<file path="src/rtl/udiv_pkg.sv">
// Shared definitions for the sequential restoring divider: FSM encoding,
// parameter legality and counter sizing.
package udiv_pkg;

    typedef enum logic [1:0] {
        IDLE = 2'd0,
        CALC = 2'd1,
        DONE = 2'd2
    } udiv_state_e;

    function automatic bit udiv_params_ok(input int width, input int steps);
        return (width >= 2) && (steps inside {1, 2, 4, 8}) && (width % steps == 0);
    endfunction

    // Iteration counter holds WIDTH/STEPS-1 down to 0; never narrower than one bit.
    function automatic int udiv_cnt_w(input int width, input int steps);
        int n;
        n = width / steps;
        return (n <= 2) ? 1 : $clog2(n);
    endfunction

endpackage

</file>
<file path="src/rtl/udiv_seq_if.sv">
// Operand/result handshake bundle for udiv_seq; master issues operands and
// consumes results, slave is the divider.
interface udiv_seq_if
    import udiv_pkg::*;
#(
    parameter int WIDTH = 32
);
    logic             in_valid;
    logic             in_ready;
    logic [WIDTH-1:0] dividend;
    logic [WIDTH-1:0] divisor;
    logic             out_valid;
    logic             out_ready;
    logic [WIDTH-1:0] quotient;
    logic [WIDTH-1:0] remainder;
    logic             div_by_zero;

    modport master (
        output in_valid, dividend, divisor, out_ready,
        input  in_ready, out_valid, quotient, remainder, div_by_zero
    );

    modport slave (
        input  in_valid, dividend, divisor, out_ready,
        output in_ready, out_valid, quotient, remainder, div_by_zero
    );
endinterface

</file>
<file path="src/rtl/udiv_step.sv">
// One combinational restoring-division step: shift in the next dividend bit,
// trial-subtract the divisor, keep the difference when it does not go negative.
module udiv_step
    import udiv_pkg::*;
#(
    parameter int WIDTH = 32
) (
    input  logic [WIDTH-1:0] r_i,
    input  logic             q_msb_i,
    input  logic [WIDTH-1:0] d_i,
    output logic [WIDTH-1:0] r_o,
    output logic             q_bit_o
);
    logic [WIDTH:0] r_sh;
    logic [WIDTH:0] trial;

    // The partial remainder stays below the divisor, so the kept result always
    // fits WIDTH bits; only the trial difference needs the extra sign bit.
    always_comb begin
        r_sh    = {r_i, q_msb_i};
        trial   = r_sh - {1'b0, d_i};
        q_bit_o = ~trial[WIDTH];
        r_o     = q_bit_o ? trial[WIDTH-1:0] : r_sh[WIDTH-1:0];
    end
endmodule

</file>
<file path="src/rtl/udiv_seq.sv">
// Sequential unsigned divider: STEPS chained restoring steps per clock,
// valid/ready on both sides, synchronous flush, zero-divisor shortcut.
module udiv_seq
    import udiv_pkg::*;
#(
    parameter int WIDTH = 32,
    parameter int STEPS = 1
) (
    input  logic       clk,
    input  logic       rst_n,
    input  logic       flush,
    udiv_seq_if.slave  bus
);
    localparam int               CNT_W    = udiv_cnt_w(WIDTH, STEPS);
    localparam logic [CNT_W-1:0] CNT_INIT = CNT_W'(WIDTH / STEPS - 1);

    if (!udiv_params_ok(WIDTH, STEPS)) begin : g_bad_params
        $error("udiv_seq: WIDTH must be >= 2 and divisible by STEPS in {1,2,4,8}");
    end

    udiv_state_e      state_q;
    logic             in_ready_q, out_valid_q, dbz_q, zero_q;
    logic [WIDTH-1:0] q_q, r_q, d_q, quot_q, rem_q;
    logic [CNT_W-1:0] cnt_q;

    logic [STEPS:0][WIDTH-1:0] q_d, r_d;
    logic [STEPS-1:0]          q_bit;

    assign q_d[0] = q_q;
    assign r_d[0] = r_q;

    for (genvar s = 0; s < STEPS; s++) begin : g_step
        udiv_step #(.WIDTH(WIDTH)) u_step (
            .r_i     (r_d[s]),
            .q_msb_i (q_d[s][WIDTH-1]),
            .d_i     (d_q),
            .r_o     (r_d[s+1]),
            .q_bit_o (q_bit[s])
        );
        assign q_d[s+1] = {q_d[s][WIDTH-2:0], q_bit[s]};
    end

    // Results are copied into the output registers on the first DONE cycle, so
    // they stay frozen under backpressure regardless of the working registers.
    always_ff @(posedge clk or negedge rst_n) begin
        if (!rst_n) begin
            state_q     <= IDLE;
            in_ready_q  <= 1'b1;
            out_valid_q <= 1'b0;
            dbz_q       <= 1'b0;
            zero_q      <= 1'b0;
            q_q         <= '0;
            r_q         <= '0;
            d_q         <= '0;
            quot_q      <= '0;
            rem_q       <= '0;
            cnt_q       <= '0;
        end else if (flush) begin
            state_q     <= IDLE;
            in_ready_q  <= 1'b1;
            out_valid_q <= 1'b0;
        end else begin
            case (state_q)
                IDLE: begin
                    if (bus.in_valid) begin
                        in_ready_q <= 1'b0;
                        d_q        <= bus.divisor;
                        if (bus.divisor == '0) begin
                            state_q <= DONE;
                            zero_q  <= 1'b1;
                            q_q     <= '1;
                            r_q     <= bus.dividend;
                        end else begin
                            state_q <= CALC;
                            zero_q  <= 1'b0;
                            q_q     <= bus.dividend;
                            r_q     <= '0;
                            cnt_q   <= CNT_INIT;
                        end
                    end
                end
                CALC: begin
                    q_q <= q_d[STEPS];
                    r_q <= r_d[STEPS];
                    if (cnt_q == '0) state_q <= DONE;
                    else             cnt_q   <= cnt_q - 1'b1;
                end
                DONE: begin
                    if (!out_valid_q) begin
                        out_valid_q <= 1'b1;
                        quot_q      <= q_q;
                        rem_q       <= r_q;
                        dbz_q       <= zero_q;
                    end else if (bus.out_ready) begin
                        out_valid_q <= 1'b0;
                        in_ready_q  <= 1'b1;
                        state_q     <= IDLE;
                    end
                end
                default: begin
                    state_q    <= IDLE;
                    in_ready_q <= 1'b1;
                end
            endcase
        end
    end

    assign bus.in_ready    = in_ready_q;
    assign bus.out_valid   = out_valid_q;
    assign bus.quotient    = quot_q;
    assign bus.remainder   = rem_q;
    assign bus.div_by_zero = dbz_q;
endmodule

</file>
<file path="src/flat_wrapper.sv">
// flat-port wrapper written by rule: the top's interface ports become plain ports
module udiv_seq_flat import udiv_pkg::*;
#(
    parameter int WIDTH = 32,
    parameter int STEPS = 1
)
  (clk, rst_n, flush, bus_in_valid, bus_dividend, bus_divisor, bus_out_ready, bus_in_ready, bus_out_valid, bus_quotient, bus_remainder, bus_div_by_zero);
  udiv_seq_if #(.WIDTH(WIDTH)) bus_i ();
  input  logic clk;
  input  logic rst_n;
  input  logic flush;
  input wire logic [$bits(bus_i.in_valid)-1:0] bus_in_valid;
  input wire logic [$bits(bus_i.dividend)-1:0] bus_dividend;
  input wire logic [$bits(bus_i.divisor)-1:0] bus_divisor;
  input wire logic [$bits(bus_i.out_ready)-1:0] bus_out_ready;
  output wire logic [$bits(bus_i.in_ready)-1:0] bus_in_ready;
  output wire logic [$bits(bus_i.out_valid)-1:0] bus_out_valid;
  output wire logic [$bits(bus_i.quotient)-1:0] bus_quotient;
  output wire logic [$bits(bus_i.remainder)-1:0] bus_remainder;
  output wire logic [$bits(bus_i.div_by_zero)-1:0] bus_div_by_zero;
  assign bus_i.in_valid = bus_in_valid;
  assign bus_i.dividend = bus_dividend;
  assign bus_i.divisor = bus_divisor;
  assign bus_i.out_ready = bus_out_ready;
  assign bus_in_ready = bus_i.in_ready;
  assign bus_out_valid = bus_i.out_valid;
  assign bus_quotient = bus_i.quotient;
  assign bus_remainder = bus_i.remainder;
  assign bus_div_by_zero = bus_i.div_by_zero;
  udiv_seq #(.WIDTH(WIDTH), .STEPS(STEPS)) u_core (.clk(clk), .rst_n(rst_n), .flush(flush), .bus(bus_i));
endmodule
</file>
<file path="config.mk">
export PLATFORM = ihp-sg13g2
export DESIGN_NAME = udiv_seq_flat
export DESIGN_NICKNAME = d
export VERILOG_FILES = /design/src/rtl/udiv_pkg.sv /design/src/rtl/udiv_seq_if.sv /design/src/rtl/udiv_step.sv /design/src/rtl/udiv_seq.sv /design/src/flat_wrapper.sv
export SDC_FILE = /design/constraint.sdc
export NUM_CORES = 1
export LEC_CHECK = 0
export ABC_AREA = 1
export BUFFER_PORTS_ARGS = -buffer_cell sg13g2_buf_2
export CAP_MARGIN = 40
export CORE_ASPECT_RATIO = 1.25
export CORE_MARGIN = 24
export CORE_UTILIZATION = 41
export CTS_CLUSTER_DIAMETER = 50
export DETAILED_ROUTE_END_ITERATION = 10
export PLACE_DENSITY = 0.72
export SKIP_LAST_GASP = 1
export SYNTH_ARGS = -nofsm -noshare
export SYNTH_HDL_FRONTEND = slang
export SYNTH_HIERARCHICAL = 1
export SYNTH_SLANG_ARGS = --single-unit
</file>
<file path="constraint.sdc">
create_clock -name clk -period 4.4 [get_ports clk]
set_input_delay 0.88 -clock clk [delete_from_list [all_inputs] [get_ports clk]]
set_output_delay 0.88 -clock clk [all_outputs]
set_load 0.01 [all_outputs]
</file>
==> reports/results.tsv, run 1 <==
metric	value	unit
cts_buffer_depth	3	
crit_path_start_kind	flip-flop	
synth_top_cell_by_area	dfrbpq_1	
wl_metal2	20900	um
cp_slowest_cell	dfrbpq_1	
ir_worst_vdd	9.31	mV
synth_commonest_cells	nand2_1 (201), dfrbpq_1 (171), inv_1 (123), o21ai_1 (116), nor2_1 (88)	
p_leak	1410	nW
synth_xor_area_share	2.65	%
syn_inst	1122	
drv_fanout	1	
cts_resized	0	
insertion_delay	0.37	ns
tightest_slew	0.542	ns
fin_skew	0.00578	ns
synth-simple-area-share	20.2	%
relSlewSlack	78.4	%
seq_area_frac_synth	49.3	%
finalHoldViolations	0	
ys_ff_latch	171	
syn_nets	1191	
clkTransAtPathRegs	0.03	ns
nFillCells	2387	
regToRegSetupSlack	0.91	ns
fin_crit_sh	79.3	%
yosys_warnings	5	
setup_viol	0	
layout.cells.non_filler	1362	
ios	136	
areaGrowthSynthToFinish	16.8	%
cts_buffers	49	
swShare	28.5	%
vias	8172	
slew_viol_final	0	
cp_common_cell	nand2_1	
combPwrFrac	28.7	%
ant_nets	0	
viasPerCell	6.00	
core-area	40600	um^2
synth_ff_type	dfrbpq_1	
gp_congestion	0.532	
cts_setup_buffers	0	
wl_per_cell	27.1	um
place_hpwl	29600	um
critPathTopFamily	simple AND/OR/NAND/NOR gates	
required	4.64	ns
io_buffers	135	
drt-pass1-iter-count	4	
tap_cells	0	
fp-row-count	59	
fmax	287	MHz
nets	1422	
fin_util	49.0	%
fp.dieH	276	um
cts_tree	built	
finalWirelength	36900	um
path_class	flip-flop to flip-flop	
max_stage_delay	0.21	ns
rsz0062_at_grt	false	
initial_core_util	41.9	%
diodes	0	
hp-class	flip-flop to flip-flop	
grt_pass1_vias	8156	
metal4_length	756	um
seqPwrFrac	47.4	%
synth_top_area_share	49.3	%
cap_viol_max_count	0	
grt_max_degree	17	
end_kind	flip-flop	
p_per_area	338	nW/um^2
htree_num_levels	5	
antenna_found_initial	0	
synth-compound-area-share	14.8	%
synth_comb_area_leader	simple AND/OR/NAND/NOR gates	
place_inst	1302	
cts_hold_buf	0	
p_switching	0.00191	W
metal3WireLength	15300	um
status	finished with violations	
synth_cell_type_count	28	
cts_sinks	171	
yosysMostFrequentCell	nand2_1	
path_buf_inv	4	
die_area	63400	um^2
min_period	3.49	ns
syn_area	17000	um^2
tns	0	ns
synthMuxAreaShare	4.80	%
grt_pass1_wl	56600	um
die_w	230	um
cp_max_fo	8	
intPower	0.00480	W
grt_util_all_layers	7.70	%
drt_iter0_drc	460	
worstPathArrival	3.73	ns
ys_top_cells_by_area	dfrbpq_1 (49%), nand2_1 (8.6%), o21ai_1 (6.2%)	
p_clk_share	23.9	%
cts_root_buffer	buf_8	
drive_gt1_share	16.8	%
postSynthAreaPerCell	15.2	um^2
post-route-drc-count	0	
grt_overflow	0	
failed_checks	fanout limit	
power by group through the flow:
stage          Sequential, W  Clock (W)  Combinational [W]
2_1_floorplan        0.00317          0            0.00138
3_3_place_gp         0.00319          0            0.00189
3_5_place_dp         0.00320          0            0.00192
4_1_cts              0.00318    0.00162            0.00193
5_1_grt              0.00323    0.00169            0.00217
6_report             0.00318    0.00161            0.00192
metrics by stage:
step	total power, W	setup WS [ns]	hold slack (ns)	instance area [um^2]
floorplan	0.00454	1.70	0.281	17000
global placement	0.00507	1.07	0.277	18300
detailed placement	0.00512	0.955	0.281	18300
CTS	0.00674	0.939	0.289	19900
global route	0.00709	0.465	0.299	19900
finish	0.00671	0.912	0.284	19900
registers in the layout (all words and copies together), names as in the netlist:
signal,flops
u_core/bus.quotient,32
u_core/bus.remainder,32
u_core/d_q,32
u_core/q_q,32
u_core/r_q,32
u_core/cnt_q,5
u_core/state_q,2
u_core/bus.div_by_zero,1
u_core/bus.in_ready,1
u_core/bus.out_valid,1
u_core/zero_q,1
logic make-up after synthesis:
group / count (synthesis)
muxes: 45
DFF: 171
AOI/OAI and AO/OA: 261
xor gates and xnor gates: 31
and+or+nand+nor: 427
buffers and inverters: 187
metal layers:
layer / share of wire [%] / track usage (%)
Metal2: 57 / 20.1
Metal5: 0 / 0
Metal4: 2.1 / 0.0882
Metal3: 41 / 11.4
cell usage in the layout, fill, tap and decap left out:
cell and n:
a21o_1 1, a21oi_1 70, a21oi_2 5, a22oi_1 69
and2_1 3, and3_1 1, buf_1 102, buf_16 16
buf_2 135, buf_8 33, dfrbpq_1 171, inv_1 134
inv_2 4, inv_4 3, mux2_1 45, nand2_1 201
nand2_2 23, nand2b_1 27, nand2b_2 1, nand3_1 42
nand3b_1 2, nand4_1 7, nor2_1 88, nor2_2 9
nor2b_1 23, o21ai_1 116, xnor2_1 27, xor2_1 4
final timing paths:
| path | start | to | depth (start not counted) |
|---|---|---|---|
| worst max-delay path | u_core/q_q[31] | u_core/r_q[3] | 41 |
| max in group asynchronous | rst_n | u_core/bus.quotient[10] | 5 |
| min in group asynchronous | rst_n | u_core/q_q[27] | 1 |
| worst min register to register | u_core/bus.quotient[4] | u_core/bus.quotient[4] | 2 |
| worst max register to register | u_core/q_q[31] | u_core/r_q[3] | 41 |
| worst min-delay path | u_core/bus.quotient[4] | u_core/bus.quotient[4] | 2 |
final cells by class:
type | count | area (um^2) | area share [%]
Clock buffer | 49 | 1500 | 7.57
Sequential cell | 171 | 8380 | 42.2
Multi-Input combinational cell | 764 | 7230 | 36.4
Timing Repair Buffer | 237 | 1970 | 9.89
Inverter | 130 | 731 | 3.68
Clock inverter | 11 | 59.9 | 0.301
worst reg2reg max path, delay by kind of cell (launching register included):
family / cells / stage delay (ns)
simple gates: 33 / 2.29
buf+inv: 4 / 0.55
compound gates: 4 / 0.28
flops: 1 / 0.21
No activity file was read; power rests on OpenSTA's default activity.
==> run 2, diff against run 1 <==
ABC_AREA = 0   (was 1)
PLACE_DENSITY = 0.74   (was 0.72)
clock period = 2.9 ns   (was 4.4 ns; I/O delays follow)
==> reports/results.tsv, run 2 <==
metric	value	unit	change
die_area	66100	um^2	+4.1%
cts_buffer_depth	3		unchanged
areaGrowthSynthToFinish	15.2	%	
antenna_found_initial	0		unchanged
ys_top_cells_by_area	dfrbpq_1 (47%), mux2_1 (9.8%), o21ai_1 (5.4%)		
layout.cells.non_filler	1283		-5.8%
reg2reg_from	u_core/d_q[0]		
grt_util_all_layers	7.96	%	+0.26 points
reg2reg_to	u_core/r_q[7]		
grt_pass1_vias	8320		+2.0%
rsz0062_at_grt	false		
mostFrequentLayoutCells	dfrbpq_1 (171), buf_2 (141), o21ai_1 (107), inv_1 (106), buf_1 (102)		
fin_skew	0.00706	ns	+0.00128 ns
min_period	2.73	ns	-0.761 ns
hold_path_depth	2		unchanged
setup_viol	0		unchanged
tightest_slew	0.509	ns	-0.0330 ns
end_kind	flip-flop		
core-area	43100	um^2	+6.1%
metal4_length	1640	um	+120%
cap_viol_max_count	0		unchanged
whs_endpoint	u_core/q_q[20]		
ir_worst_vdd	5.54	mV	-40%
p_leak	1540	nW	+8.9%
yosysMostFrequentCell	dfrbpq_1		
min-delay-start	u_core/q_q[20]		
p_per_area	406	nW/um^2	+20%
initial_core_util	41.5	%	-0.39 points
synth_cell_type_count	38		+36%
status	finished with violations		
tns	0	ns	unchanged
insertion_delay	0.38	ns	about the same
fp.dieH	281	um	+2.1%
syn_inst	1044		-7.0%
reg2reg_depth	19		-54%
failed_checks	fanout limit		
cts_tree	built		
clkTransAtPathRegs	0.03	ns	about the same
wl_per_cell	31.3	um	+16%
final_common_cell	dfrbpq_1		
finalHoldViolations	0		unchanged
drive_gt1_share	17.1	%	+0.26 points
metal3WireLength	17500	um	+15%
io_buffers	135		unchanged
path_class	flip-flop to flip-flop		
hp-class	flip-flop to flip-flop		
postSynthAreaPerCell	17.1	um^2	+13%
nets	1343		-5.6%
drv_fanout	1		unchanged
tap_cells	0		unchanged
fp-row-count	61		+3.4%
ios	136		unchanged
fmax	367	MHz	+28%
seq_area_frac_synth	46.9	%	-2.4 points
cp_max_fo	8		unchanged
drt-pass1-iter-count	5		+1
grt_max_degree	17		unchanged
finalWirelength	40200	um	+9.0%
synth_top_area_share	46.9	%	-2.4 points
syn_nets	1113		-6.5%
yosys_warnings	5		unchanged
relSlewSlack	79.7	%	+1.3 points
die_w	235	um	+2.0%
gp_congestion	0.530		-0.26%
synth_commonest_cells	dfrbpq_1 (171), o21ai_1 (107), mux2_1 (97), inv_1 (96), nand2_1 (71)		
worstPathArrival	2.98	ns	-0.75 ns
syn_area	17900	um^2	+5.1%
diodes	0		unchanged
ys_ff_latch	171		unchanged
required	3.16	ns	-1.48 ns
place_hpwl	31900	um	+7.6%
place_inst	1216		-6.6%
synth_ff_type	dfrbpq_1		
viasPerCell	6.59		+9.8%
vias	8451		+3.4%
htree_num_levels	5		unchanged
synth_top_cell_by_area	dfrbpq_1		
cts_buffers	49		unchanged
drt_iter0_drc	497		+8.0%
grt_overflow	0		unchanged
crit_path_start_kind	flip-flop		
cts_root_buffer	buf_8		
fin_crit_sh	94.0	%	+15 points
grt_pass1_wl	60200	um	+6.4%
ant_nets	0		unchanged
wl_metal2	21000	um	+0.62%
regToRegSetupSlack	0.17	ns	-0.74 ns
post-route-drc-count	0		unchanged
cts_sinks	171		unchanged
slew_viol_final	0		unchanged
run 2: cell count changes in the layout (fill, tap and decap cells not counted), sizes merged, moves of 13 or more:
cell and change:
nor2 -37, mux2 +54, nand4 +40, a21oi -45
xor2 +19, nor4 +20, nor3 +13, a22oi -31
inv -29, nand3 -26, a21o +40, nand2 -153
a221oi +14
run 2: where the power goes:
| part | internal, W | total [W] | switching [W] |
|---|---|---|---|
| Combinational | 0.000890 | 0.00189 | 0.00100 |
| Sequential | 0.00368 | 0.00403 | 0.000354 |
| Clock | 0.00165 | 0.00244 | 0.000795 |
run 2: stage by stage:
stage               area (um^2)  util (%)  power [W]  hold slack, ns  setup slack (ns)
finish                    20600      47.8    0.00837           0.302             0.173
global route              20600      47.8    0.00872           0.325           0.00852
CTS                       20500      47.6    0.00832           0.306             0.101
detailed placement        18900      44.0    0.00587           0.298            0.0997
global placement          18900      44.0    0.00582           0.294             0.200
floorplan                 17900         -    0.00549           0.277             0.634
run 2: layout make-up:
| type | count | area [um^2] |
|---|---|---|
| fill | 2476 | 22500 |
| sequential | 171 | 8380 |
| multi-input combinational | 706 | 8030 |
| timing repair buffer | 245 | 2050 |
| clock buffer | 49 | 1500 |
| inverter | 101 | 561 |
| clock inverter | 11 | 59.9 |
run 2: critical path: stages (launching register included):
cell and delay, ns:
dfrbpq_1 0.20, nor2b_2 0.17, a221oi_1 0.13, o21ai_1 0.21
a21oi_2 0.12, o21ai_1 0.22, nand4_1 0.18, nand4_1 0.11
buf_4 0.12, a21oi_2 0.04, nor4_1 0.20, a221oi_1 0.12
buf_4 0.13, buf_1 0.08, buf_1 0.07, nor2_1 0.08
xor2_1 0.13, nand4_1 0.14, o21ai_1 0.07, a21o_1 0.08
run 2: worst max-delay path by stage:
| stage | start | to | slack (ns) | depth (start not counted) |
|---|---|---|---|---|
| global route | u_core/d_q[0] | u_core/r_q[5] | 0.009 | 18 |
| finish | u_core/d_q[0] | u_core/r_q[7] | 0.17 | 19 |
| CTS | u_core/d_q[0] | u_core/r_q[26] | 0.10 | 17 |
| floorplan | u_core/d_q[0] | u_core/r_q[26] | 0.63 | 19 |
| detailed placement | u_core/d_q[0] | u_core/r_q[26] | 0.1 | 17 |
| global placement | u_core/d_q[0] | u_core/r_q[26] | 0.20 | 17 |
run 2: cell families after synthesis:
group / share of synthesized area, %
buf+inv: 8.23
simple gates: 16.5
compound gates: 13.5
mux: 10.1
flops: 46.9
xor+xnor: 4.87
run 2: routing by layer:
metal | part of all wire, % | GRT usage, % | up-vias
Metal1 | - | - | 4240
Metal2 | 52 | 20.0 | 3933
Metal3 | 44 | 12.5 | 274
Metal4 | 4.1 | 0.163 | 4
Metal5 | 0.050 | 0 | -
run 2: repair_timing:
| action | 4_1_cts | 5_1_grt |
|---|---|---|
| gates resized for setup | 0 | 4 |
| setup buffers | 0 | 7 |
| setup endpoints to repair | 0 | 29 |
| hold buffers | 0 | 0 |
==> run 3, diff against run 2 <==
CORE_ASPECT_RATIO = unset   (was 1.25)
==> reports/results.tsv, run 3 (same netlist as run 2, synthesis figures left out) <==
metric	value	unit	change
cts_buffers	49		unchanged
drv_fanout	1		unchanged
areaGrowthSynthToFinish	15.1	%	about the same
dpl_worst_slack	0.0725	ns	-0.0272 ns
worst-path-stages	18		-1
grt_pass1_vias	8548		+2.7%
setup_viol	0		unchanged
drive_gt1_share	16.8	%	-0.31 points
drt-pass1-iter-count	4		-1
fin_crit_sh	93.5	%	-0.58 points
grt_overflow	0		unchanged
place_hpwl	31500	um	-1.2%
nFillCells	2436		-1.6%
path_buf_inv	3		-1
reg2reg_depth	18		-1
required	3.16	ns	about the same
ios	136		unchanged
cts_buffer_depth	3		unchanged
grt_max_degree	17		unchanged
final_common_cell	dfrbpq_1		
slew_viol_final	0		unchanged
p_per_area	405	nW/um^2	-0.40%
fin_skew	0.0118	ns	+0.00477 ns
cts_sinks	171		unchanged
tightest_slew	0.375	ns	-0.134 ns
ant_nets	0		unchanged
finalHoldViolations	0		unchanged
insertion_delay	0.38	ns	about the same
min_period	2.71	ns	-0.0167 ns
critical_path.cell_chain	nand2b_1 -> a21oi_1 -> o21ai_1 -> a21oi_1 -> o21ai_1 -> nand4_1 -> nand4_1 -> buf_4 -> a21oi_2 -> or3_1 -> a221oi_1 -> buf_2 -> buf_1 -> nor2_1 -> xor2_1 -> nand4_1 -> o21ai_1 -> a21o_1		
die_w	257	um	+9.4%
vias	8362		-1.1%
ir_worst_vdd	8.95	mV	+61%
setup_ws	0.190	ns	+0.0167 ns
cp_max_fo	7		-1
failed_checks	fanout limit		
layout.cells.non_filler	1283		unchanged
diodes	0		unchanged
wl_metal2	20000	um	-4.8%
place_inst	1219		+0.25%
wl_per_cell	30.9	um	-1.4%
tap_cells	0		unchanged
die_area	65900	um^2	-0.19%
fmax	369	MHz	+0.62%
gp_congestion	0.549		+3.6%
path_class	flip-flop to flip-flop		
relSlewSlack	85.0	%	+5.3 points
viasPerCell	6.52		-1.1%
worstPathArrival	2.97	ns	about the same
cts_hold_buf	0		unchanged
cts_root_buffer	buf_8		
status	finished with violations		
max_stage_delay	0.27	ns	+0.05 ns
drt_iter0_drc	472		-5.0%
antenna_found_initial	0		unchanged
io_buffers	135		unchanged
nets	1343		unchanged
core-area	42500	um^2	-1.2%
cp_slowest_cell	dfrbpq_1		
post-route-drc-count	0		unchanged
metal3WireLength	18300	um	+4.3%
crit_path_start_kind	flip-flop		
mostFrequentLayoutCells	dfrbpq_1 (171), buf_2 (139), inv_1 (107), o21ai_1 (107), buf_1 (105)		
grt_pass1_wl	59800	um	-0.59%
p_leak	1500	nW	-2.3%
metal4_length	1360	um	-17%
htree_num_levels	5		unchanged
clkTransAtPathRegs	0.03	ns	about the same
grt_util_all_layers	7.86	%	-0.11 points
hold_path_depth	2		unchanged
cap_viol_max_count	0		unchanged
fp.dieH	257	um	-8.8%
hp-class	flip-flop to flip-flop		
finalWirelength	39600	um	-1.4%
fin_util	48.4	%	+0.58 points
initial_core_util	42.0	%	+0.52 points
cts_tree	built		
critPathTopFamily	compound AO/OA/AOI/OAI gates		
end_kind	flip-flop		
fp-row-count	54		-11%
==> run 3: timing repair <==
action	in CTS	in global routing
endpoints found under the hold margin	0	0
setup endpoints to repair	0	30
setup buffers	0	4
resized for setup	0	2
==> run 3: cell type report <==
cell class	count	area, um^2	share of cell area (%)
Clock inverter	11	59.9	0.291
Timing Repair Buffer	245	2040	9.90
Sequential cell	171	8380	40.7
Inverter	101	559	2.72
Multi-Input combinational cell	706	8040	39.1
Clock buffer	49	1500	7.31
==> run 3: per-layer routing <==
metal   up-vias  share of wire (%)  GRT usage (%)
Metal1     4227                  -              -
Metal2     3897                 50           19.1
Metal3      238                 46           13.0
Metal4        0                3.4              0
Metal5        -                  0              0
==> run 3: per-stage QoR <==
step	TNS, ns	hold WS (ns)	cell area (um^2)	total power [W]
global placement	0	0.295	19000	0.00581
CTS	0	0.305	20500	0.00830
floorplan	0	0.277	17900	0.00549
detailed placement	0	0.298	19000	0.00586
global route	-0.0117	0.312	20600	0.00868
finish	0	0.305	20600	0.00833
==> run 3: final timing paths <==
| check | startpoint | endpoint | slack (ns) |
|---|---|---|---|
| min in group asynchronous | rst_n | u_core/q_q[14] | 0.59 |
| worst min-delay path | u_core/q_q[19] | u_core/q_q[19] | 0.31 |
| worst max-delay path | u_core/d_q[10] | u_core/r_q[17] | 0.19 |
| max in group asynchronous | rst_n | u_core/d_q[13] | 1.67 |
| worst min register to register | u_core/q_q[19] | u_core/q_q[19] | 0.31 |
| worst max register to register | u_core/d_q[10] | u_core/r_q[17] | 0.19 |
==> run 3: power breakdown <==
| part | internal (W) | switching (W) |
|---|---|---|
| logic | 0.000867 | 0.000996 |
| registers | 0.00368 | 0.000348 |
| clock network | 0.00165 | 0.000793 |
| total | 0.00619 | 0.00214 |
==> run 3: worst reg2reg max path, delay by kind of cell (launching register included) <==
family | cells | stage delay [ns]
AND/OR/NAND/NOR | 6 | 0.83
AO/OA/AOI/OAI | 8 | 0.93
buffers and inverters | 3 | 0.47
flip-flops | 1 | 0.27
XOR/XNOR | 1 | 0.10
